[config.mk]
export PLATFORM = ihp-sg13g2
export DESIGN_NAME = nibble_bus_target
export DESIGN_NICKNAME = d
export VERILOG_FILES = /design/src/rtl/nibble_bus_target.sv
export SDC_FILE = /design/constraint.sdc
export NUM_CORES = 1
export LEC_CHECK = 0
export ABC_AREA = 1
export ABC_CLOCK_PERIOD_IN_PS = 1800
export BUFFER_PORTS_ARGS = -buffer_cell sg13g2_buf_2
export CAP_MARGIN = 10
export CORE_UTILIZATION = 50
export CTS_CLUSTER_DIAMETER = 80
export DETAILED_ROUTE_END_ITERATION = 16
export PLACE_DENSITY = 0.68
export REMOVE_ABC_BUFFERS = 1
export SYNTH_ARGS = -nofsm -noshare
export SYNTH_HDL_FRONTEND = slang
export SYNTH_SLANG_ARGS = --single-unit
export TNS_END_PERCENT = 100
[constraint.sdc]
create_clock -name clk -period 1.8 [get_ports clk]
set_clock_uncertainty 0.15 [all_clocks]
set_input_delay 0.36 -clock clk [delete_from_list [all_inputs] [get_ports clk]]
set_output_delay 0.36 -clock clk [all_outputs]
set_load 0.02 [all_outputs]
[src/rtl/nibble_bus_target.sv]
// Target for the nibble-wide multiplexed bus: decodes the two-phase
// address/data transfer and serves nibble reads and writes from a local register file.
module nibble_bus_target #(
    parameter int          DEPTH     = 16,
    parameter int          LOCAL_AW  = 8,
    parameter logic [11:0] BASE_ADDR = 12'h300,
    parameter logic [3:0]  MISS_DATA = 4'hF
) (
    input  logic       clk,
    input  logic       rst_n,
    input  logic       bus_sel,
    input  logic       bus_rw,
    input  logic [7:0] bus_pins,
    output logic [3:0] bus_data_out,
    output logic       bus_data_oe,
    output logic       bus_err,
    output logic       busy
);
    localparam logic [0:0] PH_A = 1'b0;
    localparam logic [0:0] PH_B = 1'b1;
    localparam int         IW   = (DEPTH > 1) ? $clog2(DEPTH) : 1;

    logic [0:0]            state_q, state_d;
    logic [7:0]            addr_hi_q, addr_hi_d;
    logic [DEPTH-1:0][3:0] mem_q, mem_d;
    logic [3:0]            dout_q, dout_d;
    logic                  oe_q, oe_d;
    logic                  err_q, err_d;

    logic [11:0]           addr;
    logic [LOCAL_AW-1:0]   idx;
    logic [IW-1:0]         mem_idx;
    logic                  upper_hit;
    logic                  hit;

    assign addr    = {addr_hi_q, bus_pins[7:4]};
    assign idx     = addr[LOCAL_AW-1:0];
    assign mem_idx = IW'(idx);

    generate
        if (LOCAL_AW < 12) begin : g_upper
            assign upper_hit = (addr[11:LOCAL_AW] == BASE_ADDR[11:LOCAL_AW]);
        end else begin : g_no_upper
            assign upper_hit = 1'b1;
        end
    endgenerate

    // Index range check covers non-power-of-two DEPTH.
    assign hit = upper_hit && (32'(idx) < 32'(DEPTH));

    always_comb begin
        state_d   = state_q;
        addr_hi_d = addr_hi_q;
        mem_d     = mem_q;
        dout_d    = dout_q;
        oe_d      = 1'b0;
        err_d     = 1'b0;
        case (state_q)
            PH_A: begin
                if (bus_sel) begin
                    addr_hi_d = bus_pins;
                    state_d   = PH_B;
                end
            end
            PH_B: begin
                // Dropping bus_sel here aborts the transfer silently.
                state_d = PH_A;
                if (bus_sel) begin
                    if (bus_rw) begin
                        if (hit) mem_d[mem_idx] = bus_pins[3:0];
                        else     err_d = 1'b1;
                    end else if (hit) begin
                        dout_d = mem_q[mem_idx];
                        oe_d   = 1'b1;
                    end else begin
                        dout_d = MISS_DATA;
                        err_d  = 1'b1;
                    end
                end
            end
            default: state_d = PH_A;
        endcase
    end

    always_ff @(posedge clk) begin
        if (!rst_n) begin
            state_q   <= PH_A;
            addr_hi_q <= '0;
            mem_q     <= '0;
            dout_q    <= '0;
            oe_q      <= 1'b0;
            err_q     <= 1'b0;
        end else begin
            state_q   <= state_d;
            addr_hi_q <= addr_hi_d;
            mem_q     <= mem_d;
            dout_q    <= dout_d;
            oe_q      <= oe_d;
            err_q     <= err_d;
        end
    end

    assign bus_data_out = dout_q;
    assign bus_data_oe  = oe_q;
    assign bus_err      = err_q;
    assign busy         = (state_q == PH_B);
endmodule
==> flow_metrics.py, run 1 <==
metrics = {
    "status": {
        "outcome": "finished, violations left",
        "violations": "max-fanout violations",
    },
    "clock_tree": {
        "htreeDepth": 4,
        "cts_tree": "built",
        "post_cts_resized": 0,
        "root_buffer": "buf_4",
        "numCtsBuffers": 17,
        "cts_hold_buf": 0,
        "clk_pin_slew_ps": 30,
        "cts.sinks": 79,
        "clk_latency_ps": 340,
        "clk_path_buf_depth": 2,
        "cts_setup_buffers": 0,
    },
    "grt": {
        "grt_pass1_vias": 3996,
        "grt_max_degree": 17,
        "antenna_found_initial": 0,
        "grtUsageTotal_pct": 7.67,
        "grt_pass1_wl_mm": 25.4,
        "grt_overflow_total": 0,
    },
    "final_layout": {
        "drive_above_1_share_pct": 34.7,
        "fin_nets": 750,
        "synthToLayoutAreaGrowth_pct": 9.62,
        "antenna_cells": 0,
        "final_common_cell": "nor2_1",
        "final_cell_mix": "87 x nor2_1, 86 x nor2_2, 79 x dfrbpq_1, 79 x tiehi, 67 x nand2_2",
        "fill_cells": 1045,
    },
    "pwr": {
        "p_switching_mw": 0.609,
        "clkPwrFrac_pct": 30.9,
        "p_seq_share_pct": 64.6,
        "ir_drop_mv": 4.91,
        "p_per_area_nw_per_um2": 367,
        "switching_share_pct": 16.4,
        "p_comb_share_pct": 4.5,
        "p_int_mw": 3.10,
        "leakage_nw": 533,
    },
    "synth": {
        "ys_warn_count": 1,
        "syn-cell-area_um2": 9230,
        "synth_seq_cells": 79,
        "avgSynthCellArea_um2": 15.1,
        "synthesis.instances": 613,
        "yosysSeqAreaShare_pct": 41.9,
        "yosysUniqueCellTypes": 24,
    },
    "setup_path": {
        "cp_data_arrival_time_ps": 1570,
        "worstSetupPathType": "flip-flop to flip-flop",
        "end_kind": "flip-flop",
        "start_kind": "flip-flop",
        "crit_fanout": 8,
        "cp_data_required_time_ps": 1870,
    },
    "timing": {
        "setup_violations": 0,
        "max-slew-margin-rel_pct": 89.0,
        "setup_ws_ps": 306,
        "period_share_pct": 83.0,
        "tns_ps": 0,
        "max_freq_mhz": 669,
        "hold_viol": 0,
        "slew_violations": 0,
        "rsz0062_at_grt": "no",
        "worst_pin_slew_ps": 277,
        "drv_fanout": 1,
        "period_minus_slack_ps": 1490,
    },
    "drt": {
        "routed_wl_mm": 15.6,
        "drtIter0Drc": 175,
        "avgRoutedWirePerCell_um": 21.2,
        "ant_nets": 0,
        "first_pass_iters": 4,
        "avgViaCountPerCell": 5.32,
        "drc": 0,
        "vias": 3923,
    },
    "floorplanning": {
        "start_util_pct": 51.5,
        "core-area_um2": 17900,
        "taps": 0,
        "die_h_um": 171,
        "ios": 19,
        "die_w_um": 171,
        "die_area_um2": 29200,
        "num_rows": 35,
    },
    "place": {
        "gp_congestion": 0.457,
        "place_hpwl_mm": 11.9,
        "place_ws_ps": 195,
        "io_buffers": 18,
    },
    "min_path": {
        "min_path_type": "primary input to flip-flop",
    },
    "flow_run": {
        "maxCapViolCount": 0,
    },
}
-- kinds of logic after synthesis --
| logic type | share of synthesized area [%] |
|---|---|
| AO/OA/AOI/OAI | 2.36 |
| buffers and inverters | 8.79 |
| flip-flops | 41.9 |
| other | 0.0787 |
| AND/OR/NAND/NOR | 46.8 |
-- metrics by stage --
step	cell area, µm²	hold WS (ps)	power [mW]	util (%)	cells
detailed placement	9720	165	2.59	54.3	719
global placement	9720	162	2.59	54.3	719
finish	10100	77.8	3.71	56.5	737
global route	10100	35.5	3.83	56.5	737
CTS	10100	72.5	3.73	56.5	737
floorplan	9130	152	2.49	-	644
-- state kept, by name, indices dropped and copies added, names as in the netlist --
| register | flops |
|---|---|
| mem_q | 64 |
| bus_data_oe | 1 |
| addr_hi_q | 8 |
| bus_data_out | 4 |
| bus_err | 1 |
| busy | 1 |
-- synth_stat cells (all sizes together) --
| master | n | share of area, % |
|---|---|---|
| o21ai | 12 | 1.2 |
| nor4 | 2 | 0.24 |
| and3 | 1 | 0.14 |
| nand3 | 36 | 3.5 |
| nand2b | 60 | 9.2 |
| buf | 47 | 7.2 |
| nor2 | 173 | 17 |
| inv | 25 | 1.6 |
| nor2b | 18 | 1.8 |
| nand4 | 16 | 1.9 |
| tiehi | 1 | 0.079 |
| dfrbpq | 79 | 42 |
| a21oi | 12 | 1.2 |
| nor3 | 2 | 0.20 |
| nand2 | 129 | 13 |
-- final cells by class --
type                    instances  area (µm²)  share of cell area [%]
multi-input cells             461        4540                    44.9
clock buffers                  17         392                    3.88
clock inverters                 1        5.44                  0.0538
repair buffers                 75         590                    5.83
tie cells                      79         573                    5.67
flip-flops and latches         79        3870                    38.3
inverters                      25         145                    1.44
-- worst max-delay path, cell delays in order, from the launching register on --
cell and delay, ps:
dfrbpq_1 190, nor2b_2 120, nand2_2 70, nor2_2 120
buf_1 190, nand4_1 160, buf_1 230, nand2_2 60
nand2_2 50, nor2_2 50
-- power groups by stage --
stage	sequential [mW]	clock (mW)	combinational, mW
floorplan	2.43	0	0.0612
global placement	2.43	0	0.164
detailed placement	2.43	0	0.165
CTS	2.40	1.17	0.165
global route	2.40	1.25	0.188
finish	2.40	1.15	0.168
-- path summary, 6_finish.rpt --
kind / endpoint / slack [ps] / depth (start not counted) / start
worst min register to register: busy / 170 / 1 / busy
worst min-delay path: mem_q[39] / 80 / 3 / bus_pins[3]
worst max register to register: mem_q[43] / 310 / 9 / addr_hi_q[4]
worst max-delay path: mem_q[43] / 310 / 9 / addr_hi_q[4]
-- routing by layer --
| layer | track usage, % | routed length, µm |
|---|---|---|
| Metal2 | 19.3 | 8510 |
| Metal3 | 12.2 | 6830 |
| Metal4 | 0 | 297 |
| Metal5 | 0 | 0 |
Note: power is estimated with default switching activity, not from simulation.
==> run 2: changes to the inputs <==
Settings changed: ABC_CLOCK_PERIOD_IN_PS 1800 to 1200, PLACE_DENSITY 0.68 to 0.71.
Clock period 1.8 ns to 1.2 ns, I/O delays scaled along.
==> run 2 against run 1 <==
Compared with the run above:
- the flow finishes with violations (max-fanout violations, negative setup slack)
- via count up 4.5%
- worst hold slack worse by 59 ps
- combinational power up 93%
- core utilization up 4.3 points
- die area unchanged
==> flow_metrics.py, run 2 (synthesis results as in run 1) <==
metrics = {
    "drt": {
        "avgRoutedWirePerCell_um": 20.5,
        "routed_wl_mm": 15.9,
        "avgViaCountPerCell": 5.29,
        "ant_nets": 0,
        "drc": 0,
        "first_pass_iters": 4,
        "vias": 4098,
        "drtIter0Drc": 197,
    },
    "status": {
        "outcome": "finished, violations left",
        "violations": "max-fanout violations, negative setup slack",
    },
    "pwr": {
        "switching_share_pct": 16.4,
        "ir_drop_mv": 7.34,
        "p_per_area_nw_per_um2": 518,
        "totalPowerFinal_mw": 5.63,
        "p_comb_share_pct": 5.7,
        "leakage_nw": 508,
        "p_int_mw": 4.71,
        "p_switching_mw": 0.922,
        "p_seq_share_pct": 63.9,
        "clkPwrFrac_pct": 30.4,
    },
    "timing": {
        "slew_violations": 0,
        "rsz0062_at_grt": "yes",
        "setup_ws_ps": -131,
        "worst_pin_slew_ps": 271,
        "max-slew-margin-rel_pct": 89.2,
        "period_share_pct": 111,
        "setup_violations": 67,
        "drv_fanout": 1,
        "max_freq_mhz": 751,
        "period_minus_slack_ps": 1330,
        "hold_viol": 0,
    },
    "place": {
        "place_ws_ps": -179,
        "place_hpwl_mm": 11.9,
        "dp.cells": 747,
        "gp_congestion": 0.463,
        "io_buffers": 18,
    },
    "setup_path": {
        "crit_fanout": 8,
        "cp_slowest_stage_delay_ps": 180,
        "cp_data_arrival_time_ps": 1400,
        "r2r_start": "addr_hi_q[5]",
        "r2r_end": "mem_q[52]",
        "reg2regPathDepth": 9,
        "reg2reg_slack_ps": -130,
        "cp_num_buf_inv": 2,
        "cp_data_required_time_ps": 1270,
        "critical_path.cell_chain": "nor2b_2 -> nand2_2 -> nor2_2 -> buf_2 -> nand4_1 -> buf_4 -> nand2b_2 -> nand2_2 -> nor2_2",
        "crit_family": "simple AND/OR/NAND/NOR gates",
        "crit_slowest_cell": "dfrbpq_1",
        "start_kind": "flip-flop",
        "worstSetupPathType": "flip-flop to flip-flop",
        "end_kind": "flip-flop",
    },
    "grt": {
        "grt_overflow_total": 0,
        "grtUsageTotal_pct": 7.87,
        "grt_pass1_wl_mm": 25.9,
        "grt_max_degree": 17,
        "grt_pass1_vias": 4167,
        "antenna_found_initial": 0,
    },
    "floorplanning": {
        "die_w_um": 171,
        "num_rows": 35,
        "die_h_um": 171,
        "taps": 0,
        "ios": 19,
        "core-area_um2": 17900,
        "die_area_um2": 29200,
        "start_util_pct": 51.5,
    },
    "final_layout": {
        "seq_area_um2": 3870,
        "fin_nets": 788,
        "finalNonFillerCells": 775,
        "final_core_util_pct": 60.7,
        "fill_cells": 973,
        "multi_input_area_um2": 4650,
        "synthToLayoutAreaGrowth_pct": 17.9,
        "final_cell_mix": "109 x nor2_2, 79 x dfrbpq_1, 79 x tiehi",
        "largest_reg_flops": 64,
        "antenna_cells": 0,
        "largest_register": "mem_q",
        "final_common_cell": "nor2_2",
        "drive_above_1_share_pct": 43.0,
    },
    "clock_tree": {
        "cts_tree": "built",
        "clk_path_buf_depth": 2,
        "clk_latency_ps": 340,
        "root_buffer": "buf_4",
        "clk_pin_slew_ps": 30,
        "cts.sinks": 79,
        "numCtsBuffers": 17,
        "htreeDepth": 4,
    },
    "min_path": {
        "min_from": "bus_pins[0]",
        "min_path_type": "primary input to flip-flop",
        "min_to": "mem_q[48]",
        "min_path_cells": 3,
    },
    "flow_run": {
        "maxCapViolCount": 0,
    },
}
run 2: cell count changes in the layout (fill, tap and decap cells not counted), sizes merged:
| cell | previous run | this run |
|---|---|---|
| buf | 92 | 124 |
| dlygate4sd3 | 0 | 6 |
run 2: worst min-delay path, cell delays in order:
cell	delay [ps]
buf_2	120
nor2_2	80
nor2_2	40
run 2: cell type report:
cell class                 instances  share of cell area (%)
clock buffer                      17                    3.60
multi-input combinational        461                    42.7
inverter                          25                    1.33
timing repair buffer             113                    11.4
sequential                        79                    35.6
clock inverter                     1                  0.0500
tie                               79                    5.27
run 2: how the worst max path moves through the flow:
stage               cells after the start          from         endpoint  slack, ps
floorplan                               6  addr_hi_q[4]        mem_q[15]       -290
global placement                       11   bus_pins[4]  bus_data_out[1]       -170
detailed placement                     11   bus_pins[4]  bus_data_out[3]       -180
CTS                                     9  addr_hi_q[4]         mem_q[2]       -150
global route                            9  addr_hi_q[4]        mem_q[53]       -220
finish                                  9  addr_hi_q[5]        mem_q[52]       -130
run 2: through the flow:
stage                     hold slack (ps)  instance area, µm²  TNS [ps]
after floorplan                       152                9130    -15040
after global placement                167               10200     -7040
after detailed placement              174               10200     -7990
after CTS                            14.7               10700     -6320
after global routing                -4.41               10900    -11760
final                                19.2               10900     -5610
run 2: power groups by stage:
stage / Combinational [mW] / Sequential, mW / Clock, mW
after floorplan: 0.0918 / 3.64 / 0
after global placement: 0.296 / 3.64 / 0
after detailed placement: 0.299 / 3.64 / 0
after CTS: 0.314 / 3.60 / 1.75
after global routing: 0.358 / 3.60 / 1.87
final: 0.324 / 3.60 / 1.71
run 2: repair_timing:
action,in CTS,in global routing
endpoints found under the hold margin,9,0
endpoints found under the setup margin,67,68
hold buffers,6,0
pin swaps,3,3
resized for setup,8,29
setup buffers,2,3
run 2: routing by layer:
| layer | up-vias | global-route usage [%] | routed length (µm) |
|---|---|---|---|
| Metal1 | 2201 | - | - |
| Metal2 | 1809 | 20.3 | 8620 |
| Metal3 | 88 | 12.0 | 6830 |
| Metal4 | 0 | 0.125 | 443 |
| Metal5 | - | 0 | 0 |
==> run 3: changes to the inputs <==
Settings changed: CAP_MARGIN 10 to 40, CELL_PAD_IN_SITES_DETAIL_PLACEMENT from default to 0, CELL_PAD_IN_SITES_GLOBAL_PLACEMENT from default to 2, CORE_UTILIZATION 50 to 37, PLACE_DENSITY 0.71 to default, PLACE_DENSITY_LB_ADDON from default to 0.1.
==> run 3 against run 2 <==
Compared with the run above:
- the run still ends with max-fanout violations, negative setup slack unresolved
- maximum frequency is 5.4% higher
- final area grew 3.5%
- die area increased by 28%
- power rose by 21%
==> flow_metrics.py, run 3 (synthesis results as in run 1) <==
metrics = {
    "clock_tree": {
        "htreeDepth": 4,
        "root_buffer": "buf_8",
        "cts.sinks": 79,
        "clk_path_buf_depth": 2,
        "clk_latency_ps": 300,
        "cts_tree": "built",
        "clk_pin_slew_ps": 30,
        "numCtsBuffers": 17,
    },
    "timing": {
        "setup_ws_ps": -63.3,
        "rsz0062_at_grt": "yes",
        "drv_fanout": 1,
        "hold_viol": 0,
        "period_share_pct": 105,
        "slew_violations": 0,
        "max-slew-margin-rel_pct": 92.9,
        "setup_violations": 62,
        "max_freq_mhz": 792,
        "worst_pin_slew_ps": 178,
        "period_minus_slack_ps": 1260,
    },
    "status": {
        "violations": "max-fanout violations, negative setup slack",
        "outcome": "finished, violations left",
    },
    "flow_run": {
        "maxCapViolCount": 0,
    },
    "setup_path": {
        "crit_slowest_cell": "dfrbpq_1",
        "cp_slowest_stage_delay_ps": 170,
        "start_kind": "flip-flop",
        "end_kind": "flip-flop",
        "crit_family": "simple AND/OR/NAND/NOR gates",
        "cp_data_arrival_time_ps": 1290,
        "critical_path.cell_chain": "nor2b_2 -> nand2_2 -> nor2_2 -> buf_8 -> buf_16 -> nand4_1 -> buf_4 -> nand2b_1 -> nand2_1 -> nor2_1",
        "cp_num_buf_inv": 3,
        "cp_data_required_time_ps": 1230,
        "worstSetupPathType": "flip-flop to flip-flop",
        "crit_fanout": 8,
    },
    "drt": {
        "avgRoutedWirePerCell_um": 21.8,
        "metal4_length_um": 71,
        "wl_metal2_mm": 9.72,
        "wl_metal3_mm": 7.22,
        "drtIter0Drc": 135,
        "routed_wl_mm": 17.0,
        "avgViaCountPerCell": 5.03,
        "vias": 3928,
        "drc": 0,
        "ant_nets": 0,
        "first_pass_iters": 4,
    },
    "pwr": {
        "p_per_area_nw_per_um2": 605,
        "leakage_nw": 881,
        "ir_drop_mv": 16.9,
    },
    "grt": {
        "grt_overflow_total": 0,
        "grt_pass1_vias": 4239,
        "grt_max_degree": 17,
        "antenna_found_initial": 0,
        "grt_pass1_wl_mm": 27.2,
        "grtUsageTotal_pct": 6.57,
    },
    "place": {
        "place_hpwl_mm": 13.2,
        "gp_congestion": 0.445,
        "io_buffers": 18,
        "place_area_um2": 10300,
    },
    "floorplanning": {
        "die_h_um": 193,
        "core-area_um2": 24400,
        "die_w_um": 193,
        "taps": 0,
        "start_util_pct": 37.8,
        "num_rows": 41,
        "ios": 19,
        "die_area_um2": 37200,
    },
    "final_layout": {
        "final_cell_mix": "101 x nor2_2, 79 x dfrbpq_1, 79 x tiehi",
        "drive_above_1_share_pct": 41.7,
        "finalInstanceArea_um2": 11300,
        "final_common_cell": "nor2_2",
        "largest_register": "mem_q",
        "antenna_cells": 0,
        "fin_nets": 794,
        "largest_reg_flops": 64,
        "final_core_util_pct": 46.1,
        "synthToLayoutAreaGrowth_pct": 22.0,
    },
    "min_path": {
        "min_path_type": "primary input to flip-flop",
    },
}
[run 3: changes by cell type in the layout (fill, tap and decap cells not counted)]
cell and delta:
buf_1 +8, buf_16 +17, buf_2 -4, buf_4 +7
buf_8 -18, dlygate4sd3_1 -4, nor2_1 +8, nor2_2 -8
nor2b_1 +2, nor2b_2 -2, nor4_1 -1, nor4_2 +1
[run 3: final timing paths]
| kind | slack [ps] | endpoint | cells after the start | startpoint |
|---|---|---|---|---|
| hold / removal | 30 | mem_q[44] | 3 | bus_pins[0] |
| setup / recovery | -60 | mem_q[37] | 10 | addr_hi_q[4] |
| hold reg to reg | 170 | bus_err | 2 | busy |
| setup reg to reg | -60 | mem_q[37] | 10 | addr_hi_q[4] |
[run 3: final cells by class]
type / instances / area [µm²]
clock buffer: 17 / 749
clock inverter: 1 / 5.44
fill: 1548 / 13100
inverter: 25 / 145
multi-input combinational: 461 / 4620
sequential: 79 / 3870
tie: 79 / 573
timing repair buffer: 119 / 1290
[run 3: worst register-to-register path, stage delays in order, from the launching register on]
cell and delay (ps):
dfrbpq_1 170, nor2b_2 100, nand2_2 70, nor2_2 80, buf_8 90, buf_16 70
nand4_1 110, buf_4 130, nand2b_1 40, nand2_1 50, nor2_1 60
[run 3: per-layer routing]
layer,vias to the layer above,GRT usage [%],share of wire (%)
Metal5,-,0,0
Metal4,0,0,0.42
Metal1,2216,-,-
Metal2,1686,16.5,57
Metal3,26,10.4,42
[run 3: through the flow]
stage | total power [mW] | instances | hold slack (ps) | setup TNS (ps) | worst slack (ps)
floorplan | 3.73 | 644 | 152 | -15040 | -294
global placement | 3.95 | 753 | 161 | -6830 | -189
detailed placement | 3.95 | 753 | 163 | -7190 | -203
CTS | 6.87 | 782 | 12.3 | -2530 | -78.9
global route | 7.03 | 781 | 21.3 | -7120 | -146
finish | 6.82 | 781 | 26.4 | -1660 | -63.3
[run 3: report_power, final]
part	total [mW]	internal, mW	switching [mW]
logic	0.320	0.109	0.211
clock network	2.89	2.00	0.893
registers	3.61	3.60	0.00924
total	6.82	5.70	1.11
[run 3: timing repair]
action                                 4_1_cts  5_1_grt
hold buffers                                 2        0
setup endpoints to repair                   63       69
pin swaps                                    0        3
setup buffers                                9        2
endpoints found under the hold margin        2        0
gates resized for setup                      4       22
cloned                                       0        0
